===== src/rtl/umac_array.sv =====
// rtl/umac_array.sv - multi-lane two-stage multiply-accumulate with dot-product task and sticky overflow
// Optional build macro: UMAC_SAT_EN (clamp accumulators on overflow instead of wrapping).
module umac_array #(
  parameter int LANES = 2,
  parameter int DW    = 16,
  parameter int AW    = 40
) (
  input  logic                  i_clk,
  input  logic                  i_rst,
  input  logic                  i_valid,
  input  logic [LANES*DW-1:0]   i_a,
  input  logic [LANES*DW-1:0]   i_b,
  input  logic [1:0]            i_task,
  input  logic                  i_mode,
  input  logic                  i_clr,
  output logic [LANES*AW-1:0]   o_out,
  output logic                  o_valid,
  output logic [LANES-1:0]      o_ovf
);

  localparam int PW = 2*DW;
  // Extra bits hold the exact result of acc plus up to eight products, so overflow is a range test.
  localparam int EW = AW + 4;

  typedef enum logic [1:0] {
    T_MUL = 2'b00,
    T_ACC = 2'b01,
    T_SUB = 2'b10,
    T_DOT = 2'b11
  } task_e;

  logic [PW-1:0]    prod     [LANES];
  logic [PW-1:0]    p_q      [LANES];
  task_e            task_q;
  logic             mode_q;
  logic             s1_valid;
  logic [AW-1:0]    acc      [LANES];
  logic [AW-1:0]    acc_d    [LANES];
  logic [EW-1:0]    base     [LANES];
  logic [EW-1:0]    res      [LANES];
  logic [EW-1:0]    dot_sum;
  logic [LANES-1:0] upd;
  logic [LANES-1:0] hit;
  logic [LANES-1:0] ovf_d;

  function automatic logic [EW-1:0] ext_p(input logic [PW-1:0] v, input logic sgn);
    return sgn ? {{(EW-PW){v[PW-1]}}, v} : {{(EW-PW){1'b0}}, v};
  endfunction

  function automatic logic [EW-1:0] ext_a(input logic [AW-1:0] v, input logic sgn);
    return sgn ? {{(EW-AW){v[AW-1]}}, v} : {{(EW-AW){1'b0}}, v};
  endfunction

`ifdef UMAC_SAT_EN
  function automatic logic [AW-1:0] sat_val(input logic neg, input logic sgn);
    if (sgn)
      return neg ? {1'b1, {(AW-1){1'b0}}} : {1'b0, {(AW-1){1'b1}}};
    return neg ? {AW{1'b0}} : {AW{1'b1}};
  endfunction
`endif

  // Operands are widened to the product width first so the low PW bits are the exact product.
  always_comb begin
    for (int k = 0; k < LANES; k++) begin
      if (i_mode)
        prod[k] = {{DW{i_a[k*DW+DW-1]}}, i_a[k*DW +: DW]} * {{DW{i_b[k*DW+DW-1]}}, i_b[k*DW +: DW]};
      else
        prod[k] = {{DW{1'b0}}, i_a[k*DW +: DW]} * {{DW{1'b0}}, i_b[k*DW +: DW]};
    end
  end

  always_comb begin
    dot_sum = '0;
    for (int k = 0; k < LANES; k++)
      dot_sum = dot_sum + ext_p(p_q[k], mode_q);

    for (int k = 0; k < LANES; k++) begin
      // A coincident clear is applied before the S2 operation.
      base[k]  = i_clr ? '0 : ext_a(acc[k], mode_q);
      res[k]   = base[k];
      upd[k]   = 1'b0;
      if (s1_valid) begin
        case (task_q)
          T_MUL: begin res[k] = ext_p(p_q[k], mode_q);           upd[k] = 1'b1; end
          T_ACC: begin res[k] = base[k] + ext_p(p_q[k], mode_q); upd[k] = 1'b1; end
          T_SUB: begin res[k] = base[k] - ext_p(p_q[k], mode_q); upd[k] = 1'b1; end
          T_DOT: begin
            if (k == 0) begin
              res[k] = base[k] + dot_sum;
              upd[k] = 1'b1;
            end
          end
        endcase
      end

      if (mode_q)
        hit[k] = upd[k] && !((&res[k][EW-1:AW-1]) || !(|res[k][EW-1:AW-1]));
      else
        hit[k] = upd[k] && (|res[k][EW-1:AW]);

      acc_d[k] = i_clr ? '0 : acc[k];
      if (upd[k]) begin
`ifdef UMAC_SAT_EN
        acc_d[k] = hit[k] ? sat_val(res[k][EW-1], mode_q) : res[k][AW-1:0];
`else
        acc_d[k] = res[k][AW-1:0];
`endif
      end
      ovf_d[k] = (i_clr ? 1'b0 : o_ovf[k]) | hit[k];
    end
  end

  always_ff @(posedge i_clk or posedge i_rst) begin
    if (i_rst) begin
      s1_valid <= 1'b0;
      task_q   <= T_MUL;
      mode_q   <= 1'b0;
      o_valid  <= 1'b0;
      o_ovf    <= '0;
      for (int k = 0; k < LANES; k++) begin
        p_q[k] <= '0;
        acc[k] <= '0;
      end
    end else begin
      s1_valid <= i_valid;
      if (i_valid) begin
        task_q <= task_e'(i_task);
        mode_q <= i_mode;
        for (int k = 0; k < LANES; k++)
          p_q[k] <= prod[k];
      end
      o_valid <= s1_valid;
      o_ovf   <= ovf_d;
      for (int k = 0; k < LANES; k++)
        acc[k] <= acc_d[k];
    end
  end

  always_comb begin
    o_out = '0;
    for (int k = 0; k < LANES; k++)
      o_out[k*AW +: AW] = acc[k];
  end

endmodule

===== config.mk =====
export PLATFORM = ihp-sg13g2
export DESIGN_NAME = umac_array
export DESIGN_NICKNAME = d
export VERILOG_FILES = /design/src/rtl/umac_array.sv
export SDC_FILE = /design/constraint.sdc
export NUM_CORES = 2
export LEC_CHECK = 0
export BUFFER_PORTS_ARGS = -buffer_cell sg13g2_buf_2
export CORE_ASPECT_RATIO = 1.75
export CORE_MARGIN = 20
export CORE_UTILIZATION = 40
export CTS_BUF_LIST = sg13g2_buf_8
export DETAILED_ROUTE_END_ITERATION = 12
export PLACE_DENSITY = 0.53
export SETUP_SLACK_MARGIN = 0.2
export SYNTH_ARGS = -nofsm -noshare
export SYNTH_HDL_FRONTEND = slang
export SYNTH_SLANG_ARGS = --single-unit

===== constraint.sdc =====
create_clock -name i_clk -period 7.7 [get_ports i_clk]
set_clock_uncertainty 0.05 [all_clocks]
set_input_delay 2.31 -clock i_clk [delete_from_list [all_inputs] [get_ports i_clk]]
set_output_delay 2.31 -clock i_clk [all_outputs]
set_load 0.02 [all_outputs]

==> reports/qor.yml <==
min_path:
  whs_path_depth: 2
  worstHoldStart: "o_ovf[0]"
  holdCritPathClass: "reg2reg"
timing:
  rsz0062_at_grt: "yes"
  setup_viol: 0
  period_minus_slack_ns: 7.07
  slew_headroom: 0.736
  finalSetupTns_ns: 0
  slew_viol_final: 0
  fin_crit_sh: 0.918
  drv_fanout: 1
  worstMarginPinSlew_ns: 0.661
  hold_viol: 0
  hold_ws_ns: 0.240
  fmax_mhz: 141
synth:
  ys_types: 38
  netlist_area_um2: 107000
  synth_warnings: 1
  synth_top_area_cell: "xnor2_1"
  ys.flop_type: "dfrbpq_1"
  synthTopCellsByCount: "nand2_1 (1431), xnor2_1 (1268), o21ai_1 (1159)"
  synth_top_area_frac: 0.171
  synth_seq_cells: 151
  synth.area.top_cells: "xnor2_1 (17%), o21ai_1 (9.8%), nand2_1 (9.7%)"
  synth_area_per_cell_um2: 10.5
  synthCells: 10269
  ys_seq_area_frac: 0.0689
  synth.most_common_cell: "nand2_1"
  syn_nets: 10340
power_and_ir_drop:
  swShare: 0.557
  p_seq_frac: 0.096
  clkPwrFrac: 0.038
  combPwrFrac: 0.867
  ir_worst_vdd_uv: 8550
  p_sw_w: 0.0113
  power_density_nw_per_um2: 198
  power.internal_w: 0.00895
  p_leak_nw: 10500
placement:
  globalplace.congestion: 0.498
  place_area_um2: 101000
  port_buffers: 153
  place_hpwl_um: 242000
critical_path:
  path_class: "in2reg"
  cp.depth: 30
  startpoint_type: "primary input"
  crit_top_cell: "o21ai_1"
  cp_top_family: "compound AO/OA/AOI/OAI gates"
  worstPathArrival_ns: 7.22
  crit_buf_inv: 3
  crit_required_ns: 7.85
  crit_path_end_kind: "register"
  r2r-start: "task_q[1]"
  slowest_stage: "a22oi_1"
  cp-startpoint: "i_a[19]"
  max_stage_delay_ns: 0.30
  r2r_cells: 30
  crit_fanout: 8
clocking:
  cts-hold-fix-buffers: 0
  cts_tree: "built"
  clk_latency_ns: 0.34
  cts-root-buf: "buf_8"
  cts_sinks: 151
  clk_pin_slew_ns: 0.03
  cts_inserted_buffers: 49
  htreeDepth: 5
  cts_buffer_depth: 3
global_route:
  grt_pass1_wl_um: 421000
  grt_max_degree: 17
  grt_overflow: 0
  grt_use_total: 0.112
  first_global_vias: 59203
  antenna_found_initial: 2
detailed_routing:
  dr.first_iter.drc_count: 4748
  routed_wl_um: 282000
  drtAntennaViolNets: 0
  vias_per_cell: 6.80
  dr.pass1.iters: 7
  wl_per_cell_um: 28.9
  drc: 0
  num_vias: 66284
floorplanning:
  core_um2: 266000
  start_util: 0.404
  die_h_um: 726
  die-area_um2: 313000
  die_x_um: 432
  n_tap_cell: 0
  num_io_pins: 154
  fp-row-count: 180
outcome:
  failed_checks: "max-fanout violations"
  status: "complete, but fails checks"
finish:
  n_fill_cell: 18313
  insertedDiodeCount: 0
  final_net_count: 9817
  layout-drive-gt1-share: 0.0288
  area_delta_synth_final_pct: -4.78
  final_area_um2: 102000
run:
  drv_cap: 0
-- cell families after synthesis --
group	after synthesis	synth area share
AO/OA/AOI/OAI	2544	0.234
XOR/XNOR	1711	0.231
buffers and inverters	1628	0.129
flip-flops	151	0.0689
multiplexers	86	0.0147
AND/OR/NAND/NOR	4149	0.322
-- flip-flops by register name, indices dropped and copies added, names as in the netlist --
register  count
o_out        80
o_valid       1
p_q          64
o_ovf         2
s1_valid      1
mode_q        1
task_q        2
-- cell usage in the layout, fill, tap and decap left out --
master    instances
buf_8            49
nand3_1         238
nor2b_2           2
nor4_2            5
nand3b_1         33
a21o_1          215
or2_1           216
nand2_2          17
xnor2_1        1268
nand2b_1        218
nor2_2            6
dfrbpq_1        151
nor4_1           72
and4_1           17
a22oi_1         233
nor2b_1         211
buf_2           173
and2_1          281
and3_1           63
mux4_1            1
xor2_1          443
mux2_1           85
a21oi_1         770
o21ai_1        1159
nor3_2           15
nand4_1         102
or3_1            45
inv_1           276
buf_4             2
a221oi_1        160
or4_1            22
a21oi_2           7
nor2_1          947
nand2_1        1431
buf_1           607
nor3_1          208
inv_2             5
-- worst register-to-register path, delay by kind of cell, from the launching register on --
family          cells  stage delay, ns
flops               1            0.22
buf+inv             3            0.68
compound gates     14            2.32
xor+xnor            1            0.18
simple gates       12            1.85
-- per-stage QoR --
step	power [W]	setup slack (ns)	std cells	utilization
global placement	0.0192	0.145	9678	0.379
detailed placement	0.0195	0.116	9678	0.379
CTS	0.0203	0.492	9736	0.384
floorplan	0.0161	1.36	10269	-
global route	0.0224	0.139	9753	0.384
finish	0.0202	0.633	9753	0.384
-- path summary, 6_finish.rpt --
path | to | slack (ns)
hold / removal | o_ovf[0] | 0.24
setup reg to reg | o_out[78] | 2.25
max in group asynchronous | p_q[13] | 4.07
min in group asynchronous | o_out[79] | 2.37
setup / recovery | p_q[27] | 0.63
hold reg to reg | o_ovf[0] | 0.24
-- power by group through the flow --
stage,Combinational (W),Sequential (W),Clock [W]
after detailed placement,0.0175,0.00195,0
after global routing,0.0196,0.00199,0.000806
after CTS,0.0176,0.00195,0.000765
after global placement,0.0173,0.00195,0
final,0.0175,0.00194,0.000766
after floorplan,0.0144,0.00176,0
-- area by class of cell --
cell class	count	area, um^2	share of cell area
multi-input cells	8490	86200	0.843
repair buffers	782	6000	0.0587
inverters	272	1490	0.0146
clock buffers	49	1160	0.0113
clock inverters	9	49.0	0.000479
flip-flops and latches	151	7400	0.0723
-- routing by layer --
layer,up-vias,GRT usage,wire length (um)
Metal1,32730,-,-
Metal2,30665,0.312,155000
Metal3,2877,0.145,102000
Metal4,12,0.00964,24500
Metal5,-,0,77
-- what timing repair did --
action	in CTS	in global routing
setup buffers	0	17
setup endpoints to repair	0	8
gates resized for setup	0	1
Power figures use the tool's default switching activity.
